The PDK used here is ASAP7 with modified .lib files: the timing, capacitance and power values were changed, while the .lef, .gds and wire RC files are unchanged. All results below are for the modified .lib, and differ from what the original PDK gives.

**src/rtl/ps2_key_tracker_pkg.sv**
```systemverilog
// Shared PS/2 scan-code set 2 constants, tracker state encoding and key index
// constants used by the game-side key decoder.
package ps2_key_tracker_pkg;

    localparam int KEY_IDX_W = 9;
    localparam int KEY_COUNT = 512;

    localparam logic [7:0] SC_EXT        = 8'hE0;
    localparam logic [7:0] SC_BRK        = 8'hF0;
    localparam logic [7:0] SC_PAUSE      = 8'hE1;
    localparam logic [7:0] SC_FAKE_SHIFT = 8'h12;

    localparam logic [7:0] SC_BAT_OK = 8'hAA;
    localparam logic [7:0] SC_ACK    = 8'hFA;
    localparam logic [7:0] SC_RESEND = 8'hFE;
    localparam logic [7:0] SC_ECHO   = 8'hEE;
    localparam logic [7:0] SC_ERR_LO = 8'h00;
    localparam logic [7:0] SC_ERR_HI = 8'hFF;

    // Bitmap indices {extended, code} the key decoder gates by game state.
    localparam logic [KEY_IDX_W-1:0] KEY_W     = 9'h01D;
    localparam logic [KEY_IDX_W-1:0] KEY_A     = 9'h01C;
    localparam logic [KEY_IDX_W-1:0] KEY_S     = 9'h01B;
    localparam logic [KEY_IDX_W-1:0] KEY_D     = 9'h023;
    localparam logic [KEY_IDX_W-1:0] KEY_SPACE = 9'h029;
    localparam logic [KEY_IDX_W-1:0] KEY_ENTER = 9'h05A;
    localparam logic [KEY_IDX_W-1:0] KEY_ESC   = 9'h076;
    localparam logic [KEY_IDX_W-1:0] KEY_UP    = 9'h175;
    localparam logic [KEY_IDX_W-1:0] KEY_DOWN  = 9'h172;
    localparam logic [KEY_IDX_W-1:0] KEY_LEFT  = 9'h16B;
    localparam logic [KEY_IDX_W-1:0] KEY_RIGHT = 9'h174;

    typedef enum logic [2:0] {
        ST_IDLE    = 3'd0,
        ST_EXT     = 3'd1,
        ST_BRK     = 3'd2,
        ST_EXT_BRK = 3'd3,
        ST_PAUSE   = 3'd4
    } tracker_state_t;

    // Keyboard status/response bytes that never form part of a key sequence.
    function automatic logic is_ignored(input logic [7:0] code);
        return (code == SC_BAT_OK) || (code == SC_ACK) || (code == SC_RESEND) ||
               (code == SC_ECHO) || (code == SC_ERR_LO) || (code == SC_ERR_HI);
    endfunction

    function automatic logic [KEY_IDX_W-1:0] key_index(input logic ext, input logic [7:0] code);
        return {ext, code};
    endfunction

endpackage

```
**src/rtl/ps2_key_tracker_if.sv**
```systemverilog
// Byte-receiver to key-tracker bus: incoming scan bytes and control strobes,
// outgoing held-key bitmap with change strobe.
interface ps2_key_tracker_if;
    logic [7:0]   rx_byte;
    logic         rx_valid;
    logic         rx_err;
    logic         clear;
    logic [511:0] key_down;
    logic [8:0]   last_change;
    logic         key_valid;

    modport master (
        output rx_byte, rx_valid, rx_err, clear,
        input  key_down, last_change, key_valid
    );

    modport slave (
        input  rx_byte, rx_valid, rx_err, clear,
        output key_down, last_change, key_valid
    );
endinterface

```
**src/rtl/ps2_gap_timer.sv**
```systemverilog
// Inter-byte gap timer: reloaded by every byte, fires once when a multi-byte
// sequence has stalled for TIMEOUT cycles.
module ps2_gap_timer #(
    parameter int TIMEOUT = 1_000_000
) (
    input  logic clk,
    input  logic rst_n,
    input  logic kick,
    input  logic enable,
    input  logic flush,
    output logic expired
);

    localparam int CNT_W = (TIMEOUT > 2) ? $clog2(TIMEOUT) : 1;

    logic [CNT_W-1:0] remain;

    // Leaving IDLE always coincides with a kick, so the count is loaded before it matters.
    always_ff @(posedge clk or negedge rst_n) begin
        if (!rst_n) begin
            remain <= '0;
        end else if (flush) begin
            remain <= '0;
        end else if (kick) begin
            remain <= CNT_W'(TIMEOUT - 1);
        end else if (enable && (remain != '0)) begin
            remain <= remain - CNT_W'(1);
        end
    end

    assign expired = enable && !kick && !flush && (remain == '0);

endmodule

```
**src/rtl/ps2_key_tracker.sv**
```systemverilog
// PS/2 set-2 scan-code parser maintaining a 512-bit held-key bitmap.
// Define PS2_TYPEMATIC_FILTER_EN to suppress key_valid on typematic repeats.
module ps2_key_tracker
    import ps2_key_tracker_pkg::*;
#(
    parameter int TIMEOUT   = 1_000_000,
    parameter int PAUSE_LEN = 8
) (
    input logic               clk,
    input logic               rst_n,
    ps2_key_tracker_if.slave  bus
);

    localparam int PAUSE_W = $clog2(PAUSE_LEN + 1);

    tracker_state_t       state;
    tracker_state_t       state_next;
    logic [PAUSE_W-1:0]   pause_cnt;
    logic [PAUSE_W-1:0]   pause_next;
    logic                 gap_expired;
    logic                 key_hit;
    logic                 key_make;
    logic [KEY_IDX_W-1:0] key_idx;
    logic                 make_fresh;
    logic [511:0]         key_down_q;
    logic [8:0]           last_change_q;
    logic                 key_valid_q;

    ps2_gap_timer #(
        .TIMEOUT (TIMEOUT)
    ) u_gap_timer (
        .clk     (clk),
        .rst_n   (rst_n),
        .kick    (bus.rx_valid),
        .enable  (state != ST_IDLE),
        .flush   (bus.rx_err || bus.clear),
        .expired (gap_expired)
    );

    always_ff @(posedge clk or negedge rst_n) begin
        if (!rst_n) begin
            state     <= ST_IDLE;
            pause_cnt <= '0;
        end else begin
            state     <= state_next;
            pause_cnt <= pause_next;
        end
    end

    // Receiver errors and clear abort before any byte is parsed; the timer never fires on a kick cycle.
    always_comb begin
        state_next = state;
        pause_next = pause_cnt;
        key_hit    = 1'b0;
        key_make   = 1'b0;
        key_idx    = key_index(1'b0, bus.rx_byte);
        if (bus.rx_err || bus.clear || gap_expired) begin
            state_next = ST_IDLE;
            pause_next = '0;
        end else if (bus.rx_valid) begin
            case (state)
                ST_IDLE: begin
                    if (bus.rx_byte == SC_EXT) begin
                        state_next = ST_EXT;
                    end else if (bus.rx_byte == SC_BRK) begin
                        state_next = ST_BRK;
                    end else if (bus.rx_byte == SC_PAUSE) begin
                        state_next = ST_PAUSE;
                        pause_next = PAUSE_W'(PAUSE_LEN - 1);
                    end else if (!is_ignored(bus.rx_byte)) begin
                        key_hit  = 1'b1;
                        key_make = 1'b1;
                    end
                end
                ST_EXT: begin
                    key_idx = key_index(1'b1, bus.rx_byte);
                    if (bus.rx_byte == SC_BRK) begin
                        state_next = ST_EXT_BRK;
                    end else begin
                        state_next = ST_IDLE;
                        key_hit    = (bus.rx_byte != SC_FAKE_SHIFT);
                        key_make   = 1'b1;
                    end
                end
                ST_BRK: begin
                    state_next = ST_IDLE;
                    key_hit    = 1'b1;
                end
                ST_EXT_BRK: begin
                    key_idx    = key_index(1'b1, bus.rx_byte);
                    state_next = ST_IDLE;
                    key_hit    = (bus.rx_byte != SC_FAKE_SHIFT);
                end
                ST_PAUSE: begin
                    pause_next = pause_cnt - PAUSE_W'(1);
                    if (pause_cnt <= PAUSE_W'(1)) begin
                        state_next = ST_IDLE;
                        pause_next = '0;
                    end
                end
                default: begin
                    state_next = ST_IDLE;
                    pause_next = '0;
                end
            endcase
        end
    end

`ifdef PS2_TYPEMATIC_FILTER_EN
    assign make_fresh = !key_down_q[key_idx];
`else
    assign make_fresh = 1'b1;
`endif

    // A repeat make still rewrites the bit, so the bitmap is identical in both builds.
    always_ff @(posedge clk or negedge rst_n) begin
        if (!rst_n) begin
            key_down_q    <= '0;
            last_change_q <= '0;
            key_valid_q   <= 1'b0;
        end else begin
            key_valid_q <= 1'b0;
            if (bus.clear) begin
                key_down_q <= '0;
            end else if (key_hit) begin
                key_down_q[key_idx] <= key_make;
                if (!key_make || make_fresh) begin
                    last_change_q <= key_idx;
                    key_valid_q   <= 1'b1;
                end
            end
        end
    end

    assign bus.key_down    = key_down_q;
    assign bus.last_change = last_change_q;
    assign bus.key_valid   = key_valid_q;

endmodule

```
**src/flat_wrapper.sv**
```systemverilog
// flat-port wrapper written by rule: the top's interface ports become plain ports
module ps2_key_tracker_flat import ps2_key_tracker_pkg::*;
#(
    parameter int TIMEOUT   = 1_000_000,
    parameter int PAUSE_LEN = 8
)
  (clk, rst_n, bus_rx_byte, bus_rx_valid, bus_rx_err, bus_clear, bus_key_down, bus_last_change, bus_key_valid);
  ps2_key_tracker_if bus_i ();
  input logic clk;
  input logic rst_n;
  input wire logic [$bits(bus_i.rx_byte)-1:0] bus_rx_byte;
  input wire logic [$bits(bus_i.rx_valid)-1:0] bus_rx_valid;
  input wire logic [$bits(bus_i.rx_err)-1:0] bus_rx_err;
  input wire logic [$bits(bus_i.clear)-1:0] bus_clear;
  output wire logic [$bits(bus_i.key_down)-1:0] bus_key_down;
  output wire logic [$bits(bus_i.last_change)-1:0] bus_last_change;
  output wire logic [$bits(bus_i.key_valid)-1:0] bus_key_valid;
  assign bus_i.rx_byte = bus_rx_byte;
  assign bus_i.rx_valid = bus_rx_valid;
  assign bus_i.rx_err = bus_rx_err;
  assign bus_i.clear = bus_clear;
  assign bus_key_down = bus_i.key_down;
  assign bus_last_change = bus_i.last_change;
  assign bus_key_valid = bus_i.key_valid;
  ps2_key_tracker #(.TIMEOUT(TIMEOUT), .PAUSE_LEN(PAUSE_LEN)) u_core (.clk(clk), .rst_n(rst_n), .bus(bus_i));
endmodule
```
**config.mk**
```make
export PLATFORM = asap7
export DESIGN_NAME = ps2_key_tracker_flat
export DESIGN_NICKNAME = d
export VERILOG_FILES = /design/src/rtl/ps2_key_tracker_pkg.sv /design/src/rtl/ps2_key_tracker_if.sv /design/src/rtl/ps2_gap_timer.sv /design/src/rtl/ps2_key_tracker.sv /design/src/flat_wrapper.sv
export SDC_FILE = /design/constraint.sdc
export NUM_CORES = 1
export LEC_CHECK = 0
export ABC_CLOCK_PERIOD_IN_PS = 299
export BC_NLDM_LIB_FILES = /design/modified/asap7sc7p5t_AO_RVT_FF_nldm_211120.lib /design/modified/asap7sc7p5t_INVBUF_RVT_FF_nldm_220122.lib /design/modified/asap7sc7p5t_OA_RVT_FF_nldm_211120.lib /design/modified/asap7sc7p5t_SIMPLE_RVT_FF_nldm_211120.lib /design/modified/asap7sc7p5t_SEQ_RVT_FF_nldm_220123.lib
export BUFFER_PORTS_ARGS = -buffer_cell BUFx4_ASAP7_75t_R
export CORE_MARGIN = 0.75
export CORE_UTILIZATION = 50
export CORNER = BC
export DETAILED_ROUTE_END_ITERATION = 10
export PLACE_DENSITY = 0.83
export SETUP_SLACK_MARGIN = 15.0
export SLEW_MARGIN = 15
export SYNTH_ARGS = -nofsm -noshare
export SYNTH_HDL_FRONTEND = slang
export SYNTH_SLANG_ARGS = --single-unit
export TNS_END_PERCENT = 20
```
**constraint.sdc**
```tcl
# times in ps, capacitances in fF
create_clock -name clk -period 299 [get_ports clk]
set_clock_uncertainty 15 [all_clocks]
set_input_delay 59.8 -clock clk [delete_from_list [all_inputs] [get_ports clk]]
set_output_delay 59.8 -clock clk [all_outputs]
set_load 2 [all_outputs]
```
**asap7_excerpts/config.mk**
```make
# From asap7/config.mk (excerpt)
# A value set with ?= is a default, which the design's own settings replace.
export DONT_USE_CELLS          = *x1p*_ASAP7* *xp*_ASAP7*
export DONT_USE_CELLS          += SDF* ICG*
export MIN_ROUTING_LAYER       ?= M2
export MIN_CLK_ROUTING_LAYER   ?= M4
export MAX_ROUTING_LAYER       ?= M7
```
**asap7_excerpts/tech.lef**
```lef
# From asap7/lef/asap7_tech_1x_201209.lef (excerpt)
LAYER M2
  TYPE ROUTING ;
  DIRECTION HORIZONTAL ;
  WIDTH 0.018 ;
  PITCH 0.045 0.036 ;
END M2
LAYER M3
  TYPE ROUTING ;
  DIRECTION VERTICAL ;
  PITCH 0.036 ;
  WIDTH 0.018 ;
END M3
LAYER M4
  TYPE ROUTING ;
  DIRECTION HORIZONTAL ;
  PITCH 0.048 ;
  WIDTH 0.024 ;
END M4
LAYER M5
  TYPE ROUTING ;
  DIRECTION VERTICAL ;
  PITCH 0.048 ;
  WIDTH 0.024 ;
END M5
LAYER M6
  TYPE ROUTING ;
  DIRECTION HORIZONTAL ;
  PITCH 0.064 ;
  WIDTH 0.032 ;
END M6
LAYER M7
  TYPE ROUTING ;
  DIRECTION VERTICAL ;
  PITCH 0.064 ;
  WIDTH 0.032 ;
  TYPE ROUTING ;
  DIRECTION VERTICAL ;
END M7
# From asap7/lef/asap7sc7p5t_28_R_1x_220121a.lef (excerpt)
SITE asap7sc7p5t
  CLASS CORE ;
  SIZE 0.054 BY 0.270 ;
END asap7sc7p5t
```
**asap7_excerpts/setRC.tcl**
```tcl
# From asap7/setRC.tcl (excerpt)
# Resistance in kohm and capacitance in fF, per um of wire. Final timing uses extracted values instead.
set_layer_rc -layer M2 -resistance 4.62311E-02 -capacitance 1.84542E-01
set_layer_rc -layer M3 -resistance 3.63251E-02 -capacitance 1.53955E-01
set_layer_rc -layer M4 -resistance 2.03083E-02 -capacitance 1.89434E-01
set_layer_rc -layer M5 -resistance 1.93005E-02 -capacitance 1.71593E-01
set_layer_rc -layer M6 -resistance 1.18619E-02 -capacitance 1.76146E-01
set_layer_rc -layer M7 -resistance 1.25311E-02 -capacitance 1.47030E-01
set_wire_rc -signal -resistance 3.23151E-02 -capacitance 1.73323E-01
set_wire_rc -clock -resistance 5.13971E-02 -capacitance 1.44549E-01
```
**asap7_excerpts/modified/cells.lib**
```liberty
/* Modified .lib (not the original ASAP7 values) */
/* Excerpt of the modified library that the flow read. Cells: for some kinds of gate, the type with
   the most total area after synthesis of run 1. It also covers part of the worst setup path after
   layout of run 1. Delay tables are given for some arcs of that path, cut to the rows and columns
   near its slews and loads. Of an arc's conditions, only those that set its delay on the path are
   kept. Further tables are examples, with their first few index points only. Units and nominal
   conditions, the same in each file, are given once. Everything else is left out. */
/* /design/modified/asap7sc7p5t_AO_RVT_FF_nldm_211120.lib (modified) */
library (asap7sc7p5t_AO_RVT_FF_nldm_211120) {
  delay_model : table_lookup;
  capacitive_load_unit (1,ff);
  leakage_power_unit : "1pW";
  time_unit : "1ps";
  voltage_unit : "1V";
  nom_voltage : 0.77;
  lu_table_template (delay_template_7x7_x1) {
    variable_1 : input_net_transition;
    variable_2 : total_output_net_capacitance;
  }
  cell (AO21x1_ASAP7_75t_R) {
    area : 0.08748;
    pin (Y) {
      direction : output;
      function : "(A1 * A2) + (B)";
      max_capacitance : 46.08;
      timing () {
        related_pin : "A1";
        timing_sense : positive_unate;
        timing_type : combinational;
        cell_fall (delay_template_7x7_x1) {
          index_1 ("40, 80, 160");
          index_2 ("0.72, 1.44");
          values ( \
            "20.3225, 22.3251", \
            "25.69, 27.8223", \
            "33.5894, 35.8723" \
          );
        }
      }
    }
    pin (A1) {
      direction : input;
      capacitance : 0.651008;
      rise_capacitance : 0.651008;
      fall_capacitance : 0.642177;
    }
    pin (A2) {
      direction : input;
      capacitance : 0.665882;
      rise_capacitance : 0.665882;
      fall_capacitance : 0.665701;
    }
    pin (B) {
      direction : input;
      capacitance : 0.666186;
      rise_capacitance : 0.658159;
      fall_capacitance : 0.666186;
    }
  }
  cell (AO21x2_ASAP7_75t_R) {
    area : 0.10206;
    pin (Y) {
      direction : output;
      function : "(A1 * A2) + (B)";
      max_capacitance : 92.16;
      timing () {
        related_pin : "A2";
        timing_sense : positive_unate;
        timing_type : combinational;
        cell_fall (delay_template_7x7_x1) {
          index_1 ("20, 40, 80");
          index_2 ("5.76, 11.52, 23.04");
          values ( \
            "24.6036, 30.9906, 43.0853", \
            "29.0186, 35.5526, 47.6669", \
            "35.1133, 41.702, 53.9449" \
          );
        }
      }
    }
    pin (A1) {
      direction : input;
      capacitance : 0.650617;
      rise_capacitance : 0.650617;
      fall_capacitance : 0.643552;
    }
    pin (A2) {
      direction : input;
      capacitance : 0.667336;
      rise_capacitance : 0.667256;
      fall_capacitance : 0.667336;
    }
    pin (B) {
      direction : input;
      capacitance : 0.667602;
      rise_capacitance : 0.660047;
      fall_capacitance : 0.667602;
    }
  }
  cell (AO22x1_ASAP7_75t_R) {
    area : 0.13122;
    leakage_power () {
      value : 43.8453;
    }
    pin (Y) {
      direction : output;
      function : "(A1 * A2) + (B1 * B2)";
      max_capacitance : 46.08;
    }
    pin (A1) {
      direction : input;
      capacitance : 0.435877;
      rise_capacitance : 0.435877;
      fall_capacitance : 0.435631;
    }
    pin (A2) {
      direction : input;
      capacitance : 0.473648;
      rise_capacitance : 0.467833;
      fall_capacitance : 0.473648;
    }
    pin (B1) {
      direction : input;
      capacitance : 0.46146;
      rise_capacitance : 0.46146;
      fall_capacitance : 0.456009;
    }
    pin (B2) {
      direction : input;
      capacitance : 0.489435;
      rise_capacitance : 0.489435;
      fall_capacitance : 0.48883;
    }
  }
  cell (AOI221x1_ASAP7_75t_R) {
    area : 0.20412;
    pin (Y) {
      direction : output;
      function : "(!A1 * !B1 * !C) + (!A1 * !B2 * !C) + (!A2 * !B1 * !C) + (!A2 * !B2 * !C)";
      max_capacitance : 46.08;
      timing () {
        related_pin : "C";
        timing_sense : negative_unate;
        timing_type : combinational;
        when : "(A1 * !A2 * B1 * !B2)";
        cell_fall (delay_template_7x7_x1) {
          index_1 ("40, 80");
          index_2 ("0.72, 1.44, 2.88");
          values ( \
            "13.5807, 17.3066, 23.348", \
            "17.8458, 22.6255, 30.4748" \
          );
        }
      }
    }
    pin (A1) {
      direction : input;
      capacitance : 1.02445;
      rise_capacitance : 1.00653;
      fall_capacitance : 1.02445;
    }
    pin (A2) {
      direction : input;
      capacitance : 0.976194;
      rise_capacitance : 0.965715;
      fall_capacitance : 0.976194;
    }
    pin (B1) {
      direction : input;
      capacitance : 1.02696;
      rise_capacitance : 1.01059;
      fall_capacitance : 1.02696;
    }
    pin (B2) {
      direction : input;
      capacitance : 0.984058;
      rise_capacitance : 0.974345;
      fall_capacitance : 0.984058;
    }
    pin (C) {
      direction : input;
      capacitance : 1.00101;
      rise_capacitance : 1.00101;
      fall_capacitance : 0.999774;
    }
  }
}
/* /design/modified/asap7sc7p5t_INVBUF_RVT_FF_nldm_220122.lib (modified) */
library (asap7sc7p5t_INVBUF_RVT_FF_nldm_211120) {
  lu_table_template (delay_template_7x7_x1) {
    variable_1 : input_net_transition;
    variable_2 : total_output_net_capacitance;
  }
  cell (BUFx24_ASAP7_75t_R) {
    area : 0.4374;
    pin (Y) {
      direction : output;
      function : "A";
      max_capacitance : 1474.56;
      timing () {
        related_pin : "A";
        timing_sense : positive_unate;
        timing_type : combinational;
        cell_fall (delay_template_7x7_x1) {
          index_1 ("10, 20, 40");
          index_2 ("46.08, 92.16");
          values ( \
            "18.9552, 24.1734", \
            "21.3407, 26.5567", \
            "25.6994, 30.909" \
          );
        }
      }
    }
    pin (A) {
      direction : input;
      capacitance : 2.34661;
      rise_capacitance : 2.34661;
      fall_capacitance : 2.34364;
    }
  }
  cell (BUFx2_ASAP7_75t_R) {
    area : 0.0729;
    leakage_power () {
      value : 44.3591;
    }
    pin (Y) {
      direction : output;
      function : "A";
      max_capacitance : 92.16;
    }
    pin (A) {
      direction : input;
      capacitance : 0.519338;
      rise_capacitance : 0.519338;
      fall_capacitance : 0.519035;
    }
  }
  cell (INVx1_ASAP7_75t_R) {
    area : 0.04374;
    leakage_power () {
      value : 23.1575;
    }
    pin (Y) {
      direction : output;
      function : "!A";
      max_capacitance : 46.08;
      timing () {
        related_pin : "A";
        timing_sense : negative_unate;
        timing_type : combinational;
        cell_rise (delay_template_7x7_x1) {
          index_1 ("5, 10");
          index_2 ("0.72, 1.44");
          values ( \
            "4.47881, 6.18182", \
            "5.75337, 7.632" \
          );
        }
      }
    }
    pin (A) {
      direction : input;
      capacitance : 0.806785;
      rise_capacitance : 0.80674;
      fall_capacitance : 0.806785;
    }
  }
}
/* /design/modified/asap7sc7p5t_OA_RVT_FF_nldm_211120.lib (modified) */
library (asap7sc7p5t_OA_RVT_FF_nldm_211120) {
  lu_table_template (delay_template_7x7_x1) {
    variable_1 : input_net_transition;
    variable_2 : total_output_net_capacitance;
  }
  cell (OA211x2_ASAP7_75t_R) {
    area : 0.11664;
    leakage_power () {
      value : 96.6856;
    }
    pin (Y) {
      direction : output;
      function : "(A1 * B * C) + (A2 * B * C)";
      max_capacitance : 92.16;
      timing () {
        related_pin : "A1";
        timing_sense : positive_unate;
        timing_type : combinational;
        cell_rise (delay_template_7x7_x1) {
          index_1 ("5, 10, 20");
          index_2 ("1.44, 2.88, 5.76");
          values ( \
            "12.3898, 14.2358, 17.2849", \
            "13.2984, 15.0832, 18.1469", \
            "15.0477, 16.8759, 19.9281" \
          );
        }
      }
    }
    pin (A1) {
      direction : input;
      capacitance : 0.579048;
      rise_capacitance : 0.574204;
      fall_capacitance : 0.579048;
    }
    pin (A2) {
      direction : input;
      capacitance : 0.610348;
      rise_capacitance : 0.609972;
      fall_capacitance : 0.610348;
    }
    pin (B) {
      direction : input;
      capacitance : 0.467608;
      rise_capacitance : 0.467608;
      fall_capacitance : 0.460411;
    }
    pin (C) {
      direction : input;
      capacitance : 0.478569;
      rise_capacitance : 0.478569;
      fall_capacitance : 0.469882;
    }
  }
}
/* /design/modified/asap7sc7p5t_SIMPLE_RVT_FF_nldm_211120.lib (modified) */
library (asap7sc7p5t_SIMPLE_RVT_FF_nldm_250407) {
  lu_table_template (delay_template_7x7) {
    variable_1 : input_net_transition;
    variable_2 : total_output_net_capacitance;
  }
  power_lut_template (power_template_7x7) {
    variable_1 : input_transition_time;
    variable_2 : total_output_net_capacitance;
  }
  cell (AND2x2_ASAP7_75t_R) {
    area : 0.08748;
    cell_leakage_power : 57.5754;
    leakage_power () {
      value : 57.5754;
    }
    pin (Y) {
      direction : output;
      function : "(A * B)";
      max_capacitance : 92.16;
      timing () {
        related_pin : "A";
        timing_sense : positive_unate;
        timing_type : combinational;
        cell_fall (delay_template_7x7) {
          index_1 ("10, 20, 40, 80");
          index_2 ("1.44, 2.88, 5.76");
          values ( \
            "14.8408, 16.8715, 20.3273", \
            "17.8341, 19.8658, 23.3253", \
            "22.5734, 24.6947, 28.2296", \
            "29.286, 31.5843, 35.2571" \
          );
        }
      }
    }
    pin (A) {
      direction : input;
      capacitance : 0.463732;
      rise_capacitance : 0.463732;
      fall_capacitance : 0.454474;
    }
    pin (B) {
      direction : input;
      capacitance : 0.473149;
      rise_capacitance : 0.472434;
      fall_capacitance : 0.473149;
    }
  }
  cell (NAND2x1_ASAP7_75t_R) {
    area : 0.08748;
    cell_leakage_power : 70.8321;
    leakage_power () {
      value : 70.8321;
    }
    pin (Y) {
      direction : output;
      function : "(!A) + (!B)";
      max_capacitance : 46.08;
      timing () {
        related_pin : "B";
        timing_sense : negative_unate;
        timing_type : combinational;
        cell_rise (delay_template_7x7) {
          index_1 ("5, 10");
          index_2 ("1.44, 2.88, 5.76, 11.52");
          values ( \
            "8.47833, 12.5227, 20.3619, 35.8428", \
            "10.1147, 14.168, 22.0621, 37.5925" \
          );
        }
      }
    }
    pin (A) {
      direction : input;
      capacitance : 0.938713;
      rise_capacitance : 0.938713;
      fall_capacitance : 0.90942;
    }
    pin (B) {
      direction : input;
      capacitance : 0.940078;
      rise_capacitance : 0.938678;
      fall_capacitance : 0.940078;
    }
  }
  cell (NOR3x1_ASAP7_75t_R) {
    area : 0.16038;
    cell_leakage_power : 33.9407;
    leakage_power () {
      value : 33.9407;
    }
    pin (Y) {
      direction : output;
      function : "(!A * !B * !C)";
      max_capacitance : 46.08;
      timing () {
        related_pin : "A";
        timing_sense : negative_unate;
        timing_type : combinational;
        cell_rise (delay_template_7x7) {
          index_1 ("5, 10, 20");
          index_2 ("0.72, 1.44");
          values ( \
            "3.73299, 4.88153", \
            "4.49115, 5.65508", \
            "5.44902, 6.98119" \
          );
        }
      }
      internal_power () {
        related_pin : "C";
        rise_power (power_template_7x7) {
          index_1 ("5, 10, 20");
          index_2 ("0.72, 1.44");
          values ( \
            "1.32256, 1.32678", \
            "1.31251, 1.31762", \
            "1.30482, 1.30856" \
          );
        }
      }
    }
    pin (A) {
      direction : input;
      capacitance : 1.62181;
      rise_capacitance : 1.62181;
      fall_capacitance : 1.61649;
    }
    pin (B) {
      direction : input;
      capacitance : 1.57803;
      rise_capacitance : 1.52236;
      fall_capacitance : 1.57803;
    }
    pin (C) {
      direction : input;
      capacitance : 1.53364;
      rise_capacitance : 1.4719;
      fall_capacitance : 1.53364;
    }
  }
  cell (OR4x1_ASAP7_75t_R) {
    area : 0.10206;
    cell_leakage_power : 34.145;
    leakage_power () {
      value : 34.145;
    }
    pin (Y) {
      direction : output;
      function : "(A) + (B) + (C) + (D)";
      max_capacitance : 46.08;
      timing () {
        related_pin : "A";
        timing_sense : positive_unate;
        timing_type : combinational;
        cell_rise (delay_template_7x7) {
          index_1 ("5, 10, 20");
          index_2 ("0.72, 1.44, 2.88");
          values ( \
            "9.86772, 11.9051, 15.7262", \
            "11.2776, 13.3175, 17.1497", \
            "13.2212, 15.3017, 19.1665" \
          );
        }
      }
      internal_power () {
        related_pin : "D";
        rise_power (power_template_7x7) {
          index_1 ("5, 10, 20");
          index_2 ("0.72, 1.44");
          values ( \
            "0.246708, 0.25474", \
            "0.244571, 0.252736", \
            "0.241841, 0.247559" \
          );
        }
      }
    }
    pin (A) {
      direction : input;
      capacitance : 0.742331;
      rise_capacitance : 0.742331;
      fall_capacitance : 0.740579;
    }
    pin (B) {
      direction : input;
      capacitance : 0.693419;
      rise_capacitance : 0.680423;
      fall_capacitance : 0.693419;
    }
    pin (C) {
      direction : input;
      capacitance : 0.691937;
      rise_capacitance : 0.677623;
      fall_capacitance : 0.691937;
    }
    pin (D) {
      direction : input;
      capacitance : 0.712401;
      rise_capacitance : 0.696837;
      fall_capacitance : 0.712401;
    }
  }
  cell (TIEHIx1_ASAP7_75t_R) {
    area : 0.04374;
    cell_leakage_power : 0.458368;
    leakage_power () {
      value : 0.458368;
    }
    pin (H) {
      direction : output;
      function : "1";
    }
  }
  cell (XNOR2x2_ASAP7_75t_R) {
    area : 0.16038;
    cell_leakage_power : 71.0079;
    leakage_power () {
      value : 71.0079;
    }
    pin (Y) {
      direction : output;
      function : "(A * B) + (!A * !B)";
      max_capacitance : 92.16;
      timing () {
        related_pin : "A";
        timing_sense : non_unate;
        timing_type : combinational;
        cell_rise (delay_template_7x7) {
          index_1 ("5, 10");
          index_2 ("1.44, 2.88, 5.76");
          values ( \
            "15.5515, 17.252, 20.3051", \
            "16.418, 18.1226, 21.1727" \
          );
        }
      }
    }
    pin (A) {
      direction : input;
      capacitance : 1.24458;
      rise_capacitance : 1.2372;
      fall_capacitance : 1.24458;
    }
    pin (B) {
      direction : input;
      capacitance : 1.16649;
      rise_capacitance : 1.16649;
      fall_capacitance : 1.05595;
    }
  }
}
/* /design/modified/asap7sc7p5t_SEQ_RVT_FF_nldm_220123.lib (modified) */
library (asap7sc7p5t_SEQ_RVT_FF_nldm_220123) {
  lu_table_template (delay_template_7x7) {
    variable_1 : input_net_transition;
    variable_2 : total_output_net_capacitance;
  }
  power_lut_template (passive_power_template_7x1) {
    variable_1 : input_transition_time;
  }
  cell (DFFASRHQNx1_ASAP7_75t_R) {
    area : 0.37908;
    leakage_power () {
      value : 102.962;
    }
    pin (QN) {
      direction : output;
      function : "IQN";
      max_capacitance : 46.08;
      timing () {
        related_pin : "CLK";
        timing_sense : non_unate;
        timing_type : rising_edge;
        cell_fall (delay_template_7x7) {
          index_1 ("5, 10, 20");
          index_2 ("5.76, 11.52");
          values ( \
            "38.909, 49.6287", \
            "39.9682, 50.6875", \
            "41.9037, 52.6211" \
          );
        }
      }
    }
    pin (CLK) {
      direction : input;
      capacitance : 0.518247;
      rise_capacitance : 0.518247;
      fall_capacitance : 0.518047;
      internal_power () {
        when : "(!D * !RESETN * !SETN * !QN)";
        rise_power (passive_power_template_7x1) {
          index_1 ("5, 10, 20");
          values ( \
            "0.22077, 0.217576, 0.214482" \
          );
        }
      }
    }
    pin (D) {
      direction : input;
      capacitance : 0.642132;
      rise_capacitance : 0.642132;
      fall_capacitance : 0.639126;
    }
    pin (RESETN) {
      direction : input;
      capacitance : 0.826996;
      rise_capacitance : 0.826996;
      fall_capacitance : 0.824312;
    }
    pin (SETN) {
      direction : input;
      capacitance : 1.19939;
      rise_capacitance : 1.19697;
      fall_capacitance : 1.19939;
    }
    ff (IQN,IQNN) {
      clear : "!SETN";
      clocked_on : "CLK";
      next_state : "!D";
      preset : "!RESETN";
    }
  }
}
```
(results with the modified .lib)
### Cells and area after synthesis of run 1, for the excerpt's cell types

Instances and area
* DFFASRHQNx1: number 539, total area 204.324 sq um
* NOR3x1: number 216, total area 34.642 sq um
* OR4x1: number 246, total area 25.107 sq um
* AO22x1: number 178, total area 23.357 sq um
* INVx1: number 532, total area 23.270 sq um
* AO21x1: number 263, total area 23.007 sq um
* AND2x2: number 226, total area 19.770 sq um
* BUFx2: number 236, total area 17.204 sq um
* OA211x2: number 30, total area 3.499 sq um
* NAND2x1: number 39, total area 3.412 sq um
* XNOR2x2: number 11, total area 1.764 sq um
* AOI221x1: number 2, total area 0.408 sq um
* AO21x2: number 1, total area 0.102 sq um
* TIEHIx1: number 1, total area 0.044 sq um
* types not in the excerpt (23): number 628, total area 62.592 sq um
* all cells: number 3148, total area 442.503 sq um

### Cell delays on the worst setup path of the routed design of run 1

Extracted parasitics: loads include the wires, and delays are computed at the effective capacitance, not at the whole load.

* path kind: register -> register
* launch clock arrival: 51.7 ps

Arcs
* DFFASRHQNx1: arc CLK -> QN, transitions rise -> fall, input wire delay 0.0 ps, input slew 9.5 ps, fanout 8, load 6.98 fF, arc delay 41.7 ps, arrival at the output 93.3 ps
* AND2x2: arc A -> Y, transitions fall -> fall, input wire delay 0.7 ps, input slew 33.6 ps, fanout 3, load 2.64 fF, arc delay 22.7 ps, arrival at the output 116.7 ps
* NAND2x1: arc B -> Y, transitions fall -> rise, input wire delay 0.2 ps, input slew 9.9 ps, fanout 5, load 5.62 fF, arc delay 21.4 ps, arrival at the output 138.4 ps
* AOI221x1: arc C -> Y, transitions rise -> fall, input wire delay 0.4 ps, input slew 44.3 ps, fanout 3, load 2.86 fF, arc delay 23.9 ps, arrival at the output 162.8 ps
* AO21x2: arc A2 -> Y, transitions fall -> fall, input wire delay 0.1 ps, input slew 33.0 ps, fanout 12, load 8.47 fF, arc delay 30.1 ps, arrival at the output 193.0 ps
* AND2x4: arc B -> Y, transitions fall -> fall, input wire delay 0.5 ps, input slew 23.9 ps, fanout 19, load 22.97 fF, arc delay 26.0 ps, arrival at the output 219.4 ps
* BUFx24: arc A -> Y, transitions fall -> fall, input wire delay 5.8 ps, input slew 36.4 ps, fanout 58, load 48.20 fF, arc delay 20.6 ps, arrival at the output 245.9 ps
* AO21x1: arc A1 -> Y, transitions fall -> fall, input wire delay 21.0 ps, input slew 67.4 ps, fanout 1, load 0.77 fF, arc delay 24.1 ps, arrival at the output 291.0 ps

* arrival time: 291.1 ps
* data required time: 331.4 ps
* path slack: 40.3 ps

(results with the modified .lib)
==> impl_metrics.py, run 1 <==
metrics = {
    "run_status": {
        "status": "finished, violations left",
        "violations": "max-slew violations",
    },
    "routing": {
        "dr.pass1.iters": 4,
        "first_iter_violations": 1172,
        "viasPerCell": 8.06,
        "drc": 0,
        "routed_wirelength_microns": 13000,
        "antenna_left": 0,
        "num_vias": 35400,
        "wl_per_cell_microns": 2.96,
    },
    "global_route": {
        "grt_pass1_vias": 30400,
        "overflow": 0,
        "gr-usage-all-layers_pct": 15.5,
        "grt_first_pass_wirelength_microns": 18700,
        "grt_start_max_net_pins": 74,
    },
    "die": {
        "core_area_sq_um": 874,
        "start_util_pct": 50.6,
        "ios": 535,
        "die_x_microns": 31.2,
        "dieArea_sq_um": 977,
        "die_h_microns": 31.2,
        "rows": 109,
    },
    "setup_path": {
        "cp-end-kind": "flip-flop",
        "crit_arrival_ps": 291,
        "r2r_slack_ps": 40,
        "crit_type": "reg -> reg",
        "worst-endpoint-required_ps": 331,
        "rr_worst_depth": 7,
        "crit_fanout": 58,
        "worstSetupStartpointType": "flip-flop",
    },
    "placement": {
        "port_buffers": 524,
        "detailed_place_hpwl_microns": 9020,
        "gp_congestion": 0.583,
    },
    "pwr": {
        "vdd_ir_drop_max_mv": 5.62,
        "clkPwrFrac_pct": 53.4,
        "leakage_nw": 153,
        "p_per_area_nw_per_um2": 5920,
        "seqPwrFrac_pct": 31.9,
        "power.total_mw": 3.15,
        "combPwrFrac_pct": 14.7,
        "p_int_mw": 1.75,
        "switchingPower_mw": 1.40,
        "sw_frac_of_total_pct": 44.3,
    },
    "timing": {
        "rsz0062_at_grt": "no",
        "slew-limit-headroom_pct": -9.68,
        "fin_tns_setup_ps": 0,
        "slew_violations": 25,
        "setup_viol": 0,
        "finalHoldViolations": 0,
        "period_needed_ps": 259,
        "fmax_ghz": 3.87,
        "worst_slew_pin_slew_ps": 351,
        "period_share_pct": 86.5,
    },
    "run": {
        "maxCapViolCount": 0,
    },
    "layout": {
        "final_cell_mix": "DFFASRHQNx1 (539), TIEHIx1 (539), INVx1 (532)",
        "n_fill_cell": 4373,
        "multi_input_area_sq_um": 193,
        "area_growth_pct": 20.3,
        "drive_gt1_share_pct": 26.3,
        "n_antenna_cell": 0,
        "seq_area_sq_um": 204,
        "final_nets": 4107,
    },
    "logic_synthesis": {
        "syn_area_sq_um": 443,
        "dominantRegCellSynth": "DFFASRHQNx1",
        "synth_area_leaders": "DFFASRHQNx1 (46%), NOR3x1 (7.8%), OR4x1 (5.7%)",
        "synth_cell_types": 37,
        "netlist_instances": 3148,
        "synth_top_area_share_pct": 46.2,
        "synthArstFlopShare_pct": 100,
        "yosysTopAreaCell": "DFFASRHQNx1",
        "synth_warnings": 1,
        "synth-seq-cells": 539,
        "seq_area_frac_synth_pct": 46.2,
        "synth.avg_cell_area_sq_um": 0.141,
    },
    "clock_tree": {
        "cts_sinks": 539,
        "cts_buffers": 30,
        "tritoncts": "done",
        "insertion_delay_ps": 53,
        "path_clk_slew_ps": 10,
        "cts_setup_buffers": 0,
        "clock-root-buffer": "BUFx8",
        "ctsHtreeMaxLevel": 1,
        "cts.path.max_buffers": 3,
    },
    "min_path": {
        "worstHoldPathCells": 1,
        "hp-class": "reg -> reg",
    },
}
==> metrics by stage <==
stage                     hold slack [ps]  instance area [sq um]  instances  setup slack [ps]  utilization, %
final                                11.6                    532       4389              40.3            60.9
after global placement               11.2                    519       4334              26.3            59.4
after global routing                 9.62                    532       4389              35.3            60.9
after floorplan                      10.1                    466       3695              56.6               -
after detailed placement             11.6                    519       4334              22.8            59.4
after CTS                            4.40                    532       4389              58.4            60.9
==> sequential cells by signal (all words and copies together), names as in the netlist <==
signal                     count
u_core.bus.key_down          502
u_core.u_gap_timer.remain     20
u_core.bus.last_change         9
u_core.pause_cnt               4
u_core.state                   3
u_core.bus.key_valid           1
==> kinds of logic after synthesis <==
family	count (synthesis)	share of synthesized area [%]
other	2	0.0198
AO/OA/AOI/OAI	612	15.6
flip-flops	539	46.2
AND/OR/NAND/NOR	1166	27.6
buffers and inverters	818	10.2
XOR/XNOR	11	0.399
==> cells in the mapped netlist, drive strengths merged (26+ instances only) <==
cell type	number
NOR2	268
OA21	33
OA211	30
NAND2	40
OR3	26
DFFASRHQN	539
OR4	247
AO21	264
NOR3	216
AND4	26
AND3	107
AO22	239
BUF	286
AND2	228
INV	532
==> power groups by stage <==
stage	Sequential [mW]	Clock, mW	Combinational (mW)
finish	1.00	1.68	0.464
detailed placement	1.03	0	0.453
floorplan	1.02	0	0.333
CTS	1.01	1.67	0.454
global route	1.00	1.74	0.482
global placement	1.03	0	0.452
==> area by class of cell <==
| type | count | share of cell area (%) |
|---|---|---|
| tap | 273 | 1.50 |
| clock buffer | 48 | 2.37 |
| multi-input combinational | 1789 | 36.2 |
| sequential | 539 | 38.4 |
| clock inverter | 6 | 0.0822 |
| tie | 549 | 4.51 |
| inverter | 532 | 4.37 |
| timing repair buffer | 653 | 12.6 |
==> worst paths after layout <==
kind | startpoint | end
hold reg to reg | u_core.bus.key_down[274] | u_core.bus.key_down[274]
hold / removal | u_core.bus.key_down[274] | u_core.bus.key_down[274]
setup / recovery | u_core.state[0] | u_core.bus.key_down[305]
min in group asynchronous | rst_n | u_core.bus.key_down[43]
setup reg to reg | u_core.state[0] | u_core.bus.key_down[305]
max in group asynchronous | rst_n | u_core.bus.key_down[486]
==> critical path, cell delays in order, from the launching register on <==
cell and delay, ps:
DFFASRHQNx1 42, AND2x2 23, NAND2x1 21, AOI221x1 24
AO21x2 30, AND2x4 26, BUFx24 21, AO21x1 24
==> repair_timing <==
item	CTS	global route
hold buffers	1	0
resized for setup	0	0
endpoints found under the hold margin	14	0
==> layer usage <==
metal	wire [microns]	track usage [%]
M2	3980	36.4
M3	6430	32.1
M4	2130	4.35
M5	469	3.01
M6	0	0
M7	0	0
Note: power is estimated with default switching activity, not from simulation.
==> run 2: changes to the inputs <==
--- a/config.mk
+++ b/config.mk
@@ -11,6 +11,7 @@
 export CORE_MARGIN = 0.75
-export CORE_UTILIZATION = 50
+export CORE_UTILIZATION = 55
 export CORNER = BC
+export CTS_CLUSTER_SIZE = 14
 export DETAILED_ROUTE_END_ITERATION = 10
-export PLACE_DENSITY = 0.83
+export PLACE_DENSITY = 0.89
 export SETUP_SLACK_MARGIN = 15.0
--- a/constraint.sdc
+++ b/constraint.sdc
@@ -5,2 +5,2 @@
 set_output_delay 59.8 -clock clk [all_outputs]
-set_load 2 [all_outputs]
+set_load 10 [all_outputs]
(results with the modified .lib)
==> impl_metrics.py, run 2 (synthesis results as in run 1) <==
metrics = {
    "run_status": {
        "status": "finished, violations left",
        "violations": "max-slew violations",
    },
    "placement": {
        "gp_congestion": 0.593,
        "detailed_place_hpwl_microns": 9060,
        "postPlaceCellArea_sq_um": 519,
        "dp.cells": 4324,
        "port_buffers": 524,
    },
    "layout": {
        "multi_input_area_sq_um": 193,
        "seq_area_sq_um": 204,
        "drive_gt1_share_pct": 26.2,
        "area_growth_pct": 20.6,
        "n_antenna_cell": 0,
        "final_cell_mix": "DFFASRHQNx1 (539), TIEHIx1 (539), INVx1 (532)",
        "largest_reg_flops": 502,
        "design_area_sq_um": 534,
        "final_nets": 4123,
        "n_fill_cell": 3709,
        "instances_no_fill": 4373,
    },
    "setup_path": {
        "worstSetupStartpointType": "flip-flop",
        "r2r_slack_ps": 33,
        "r2r-start": "u_core.state[0]",
        "worst-endpoint-required_ps": 331,
        "crit_arrival_ps": 298,
        "cp-end-kind": "flip-flop",
        "crit_fanout": 52,
        "rr_worst_depth": 7,
        "crit_type": "reg -> reg",
        "rr_endpoint": "u_core.bus.key_down[332]",
    },
    "min_path": {
        "hp-class": "in -> async",
    },
    "global_route": {
        "grt_pass1_vias": 31200,
        "grt_start_max_net_pins": 79,
        "overflow": 0,
        "grt_first_pass_wirelength_microns": 19000,
        "gr-usage-all-layers_pct": 17.1,
    },
    "routing": {
        "viasPerCell": 8.22,
        "routed_wirelength_microns": 13100,
        "drc": 0,
        "wl_m4_microns": 2350,
        "first_iter_violations": 1228,
        "wl_m2_microns": 3810,
        "num_vias": 36000,
        "m3_length_microns": 6370,
        "antenna_left": 0,
        "dr.pass1.iters": 4,
        "wl_per_cell_microns": 2.99,
    },
    "pwr": {
        "vdd_ir_drop_max_mv": 5.84,
        "p_per_area_nw_per_um2": 6180,
        "leakage_nw": 154,
    },
    "die": {
        "rows": 104,
        "dieArea_sq_um": 892,
        "ios": 535,
        "core_area_sq_um": 796,
        "die_x_microns": 29.9,
        "start_util_pct": 55.6,
        "die_h_microns": 29.9,
    },
    "clock_tree": {
        "cts_buffers": 44,
        "ctsHtreeMaxLevel": 2,
        "tritoncts": "done",
        "postCtsResizedCells": 0,
        "cts_sinks": 539,
        "cts.path.max_buffers": 3,
        "cts_setup_buffers": 0,
        "insertion_delay_ps": 52,
        "cts_hold_buf": 1,
        "path_clk_slew_ps": 8,
        "clock-root-buffer": "BUFx8",
    },
    "timing": {
        "period_needed_ps": 266,
        "period_share_pct": 88.9,
        "slew_violations": 21,
        "slew-limit-headroom_pct": -2.57,
        "finalHoldViolations": 0,
        "worst_slew_pin_slew_ps": 328,
        "rsz0062_at_grt": "no",
        "setup_viol": 0,
        "fmax_ghz": 3.76,
        "fin_tns_setup_ps": 0,
    },
    "run": {
        "maxCapViolCount": 0,
    },
}
-- run 2: power by group --
| part | leakage (nW) | internal (mW) | total, mW | switching (mW) |
|---|---|---|---|---|
| logic | 118 | 0.0738 | 0.501 | 0.427 |
| registers | 29.0 | 0.999 | 1.01 | 0.0102 |
| clock network | 7.23 | 0.746 | 1.79 | 1.04 |
| total | 154 | 1.82 | 3.30 | 1.48 |
-- run 2: worst max path at each step --
| stage | endpoint | from | depth (start not counted) | slack [ps] |
|---|---|---|---|---|
| final | u_core.bus.key_down[332] | u_core.state[0] | 7 | 33 |
| after global routing | u_core.bus.key_down[349] | u_core.state[0] | 7 | 29 |
| after CTS | u_core.bus.key_down[35] | u_core.state[0] | 7 | 53 |
| after detailed placement | u_core.bus.key_down[320] | bus_rx_byte[0] | 9 | 22 |
| after global placement | u_core.bus.key_down[333] | bus_rx_byte[0] | 8 | 23 |
| after floorplan | u_core.bus.key_down[106] | bus_clear | 10 | 57 |
-- run 2: final cells by class --
| cell class | instances | area share (%) |
|---|---|---|
| clock buffers | 44 | 2.51 |
| clock inverters | 4 | 0.199 |
| inverters | 532 | 4.36 |
| multi-input cells | 1789 | 36.1 |
| flip-flops and latches | 539 | 38.3 |
| well taps | 261 | 1.43 |
| tie cells | 549 | 4.50 |
| repair buffers | 655 | 12.6 |
-- run 2: worst max-delay path, cell delays in order (launching register included) --
cell and delay [ps]:
DFFASRHQNx1 42, AND2x2 23, NAND2x1 21, AOI221x1 24, AO21x2 34, AND2x4 25
BUFx24 21, AO21x1 24
-- run 2: routing by layer --
metal	GRT usage, %	vias to the layer above	part of all wire [%]
M4	6.23	613	18
M6	0	2	0.061
M1	-	11800	-
M7	0	-	0.023
M2	39.6	19300	29
M5	4.26	13	4.2
M3	34.1	4200	49
-- run 2: through the flow --
step	setup slack (ps)	util [%]	power, mW	hold slack (ps)
5_1_grt	28.8	67.1	3.38	4.40
3_3_place_gp	23.1	65.2	1.51	11.6
4_1_cts	53.3	67.1	3.27	2.32
6_report	33.1	67.1	3.30	2.96
3_5_place_dp	21.9	65.2	1.51	11.2
2_1_floorplan	56.6	-	1.39	10.1
==> run 3: changes to the inputs <==
- CORE_MARGIN: 0.75 -> not set
- CORE_UTILIZATION: 55 -> 58
- PLACE_DENSITY: 0.89 -> 0.92
(results with the modified .lib)
==> impl_metrics.py, run 3 (synthesis results as in run 1) <==
metrics = {
    "routing": {
        "wl_per_cell_microns": 3.03,
        "dr.pass1.iters": 4,
        "drc": 0,
        "antenna_left": 0,
        "first_iter_violations": 1351,
        "routed_wirelength_microns": 13200,
        "viasPerCell": 8.27,
        "num_vias": 36100,
    },
    "setup_path": {
        "r2r_slack_ps": 43,
        "r2r-start": "u_core.state[0]",
        "cpPeakStageDelay_ps": 43,
        "worstSetupStartpointType": "flip-flop",
        "crit_fanout": 18,
        "cp-end-kind": "flip-flop",
        "worst-endpoint-required_ps": 330,
        "crit_arrival_ps": 287,
        "rr_endpoint": "u_core.bus.key_down[271]",
        "crit_type": "reg -> reg",
        "cp_slowest_cell": "DFFASRHQNx1",
        "worstPathCellList": "AND2x2 > NAND2x1 > AOI221x1 > AO21x2 > AND2x4 > BUFx6f > BUFx3 > AO21x1",
        "cp.buffers_inverters": 2,
        "cp_top_family": "compound AO/OA/AOI/OAI gates",
        "rr_worst_depth": 8,
    },
    "min_path": {
        "worstHoldPathCells": 1,
        "hp-class": "reg -> reg",
        "hp-start": "u_core.bus.last_change[8]",
        "hold_end": "u_core.bus.last_change[8]",
    },
    "global_route": {
        "gr-usage-all-layers_pct": 17.6,
        "overflow": 0,
        "grt_pass1_vias": 31900,
        "grt_first_pass_wirelength_microns": 19000,
        "grt_start_max_net_pins": 93,
    },
    "timing": {
        "period_share_pct": 85.6,
        "slew_violations": 0,
        "worst_slew_pin_slew_ps": 313,
        "period_needed_ps": 256,
        "rsz0062_at_grt": "no",
        "finalHoldViolations": 0,
        "fmax_ghz": 3.91,
        "fin_tns_setup_ps": 0,
        "setup_viol": 0,
        "slew-limit-headroom_pct": 2.25,
    },
    "clock_tree": {
        "path_clk_slew_ps": 9,
        "cts_buffers": 44,
        "tritoncts": "done",
        "cts.path.max_buffers": 3,
        "ctsHtreeMaxLevel": 2,
        "postCtsResizedCells": 0,
        "cts_hold_buf": 2,
        "cts_setup_buffers": 0,
        "insertion_delay_ps": 52,
        "cts_sinks": 539,
        "clock-root-buffer": "BUFx8",
    },
    "run": {
        "maxCapViolCount": 0,
    },
    "die": {
        "dieArea_sq_um": 877,
        "start_util_pct": 58.2,
        "die_x_microns": 29.6,
        "die_h_microns": 29.6,
        "ios": 535,
        "rows": 102,
        "core_area_sq_um": 760,
    },
    "pwr": {
        "leakage_nw": 153,
        "power.total_mw": 3.30,
        "p_per_area_nw_per_um2": 6190,
        "vdd_ir_drop_max_mv": 5.14,
    },
    "layout": {
        "n_fill_cell": 3381,
        "final_nets": 4119,
        "largest_reg_flops": 502,
        "area_growth_pct": 20.4,
        "final_cell_mix": "DFFASRHQNx1 (539), TIEHIx1 (539), INVx1 (532)",
        "n_antenna_cell": 0,
        "drive_gt1_share_pct": 26.1,
    },
    "run_status": {
        "status": "complete, no violations",
    },
    "placement": {
        "gp_congestion": 0.605,
        "port_buffers": 524,
        "detailed_place_hpwl_microns": 9180,
    },
}
==> run 3: how the worst max path moves through the flow <==
stage | from | endpoint | slack (ps) | cells past startpoint
3_3_place_gp | bus_clear | u_core.bus.key_down[183] | 21 | 7
3_5_place_dp | bus_rx_byte[6] | u_core.bus.key_down[263] | 19 | 9
5_1_grt | u_core.state[0] | u_core.bus.key_down[263] | 40 | 8
6_report | u_core.state[0] | u_core.bus.key_down[271] | 43 | 8
4_1_cts | u_core.state[0] | u_core.bus.key_down[414] | 54 | 8
2_1_floorplan | bus_clear | u_core.bus.key_down[106] | 57 | 10
==> run 3: layout make-up <==
type | count | area, sq um | share of cell area [%]
clock inverter | 4 | 1.12 | 0.211
multi-input combinational | 1789 | 193 | 36.2
tie | 549 | 24.0 | 4.51
inverter | 532 | 23.3 | 4.37
tap | 256 | 7.46 | 1.40
sequential | 539 | 204 | 38.3
timing repair buffer | 651 | 66.4 | 12.5
clock buffer | 44 | 13.4 | 2.51
==> run 3: per-stage QoR <==
stage          area [sq um]  worst slack, ps  hold slack (ps)  instances  util [%]
2_1_floorplan           466             56.6             10.1       3695         -
3_3_place_gp            518             21.5             11.4       4314      68.2
3_5_place_dp            518             19.0             11.2       4314      68.2
4_1_cts                 533             53.7             9.60       4364      70.1
5_1_grt                 533             39.7             11.5       4364      70.1
6_report                533             43.2             11.4       4364      70.1
==> run 3: worst register-to-register path: stages, from the launching register on <==
cell and delay (ps):
DFFASRHQNx1 43, AND2x2 24, NAND2x1 21, AOI221x1 24, AO21x2 34, AND2x4 31
BUFx6f 22, BUFx3 17, AO21x1 19
==> run 3: per-layer routing <==
| metal | vias to the layer above | track usage (%) | wire [microns] |
|---|---|---|---|
| M1 | 11800 | - | - |
| M2 | 19200 | 38.5 | 3510 |
| M3 | 4369 | 36.7 | 6570 |
| M4 | 658 | 6.22 | 2470 |
| M5 | 16 | 4.92 | 660 |
| M6 | 0 | 0 | 13 |
| M7 | - | 0 | 0 |
==> run 3: where the power goes <==
| part | total, mW | switching, mW | internal [mW] |
|---|---|---|---|
| sequential | 1.01 | 0.0103 | 1.00 |
| clock | 1.79 | 1.04 | 0.747 |
| combinational | 0.498 | 0.426 | 0.0726 |
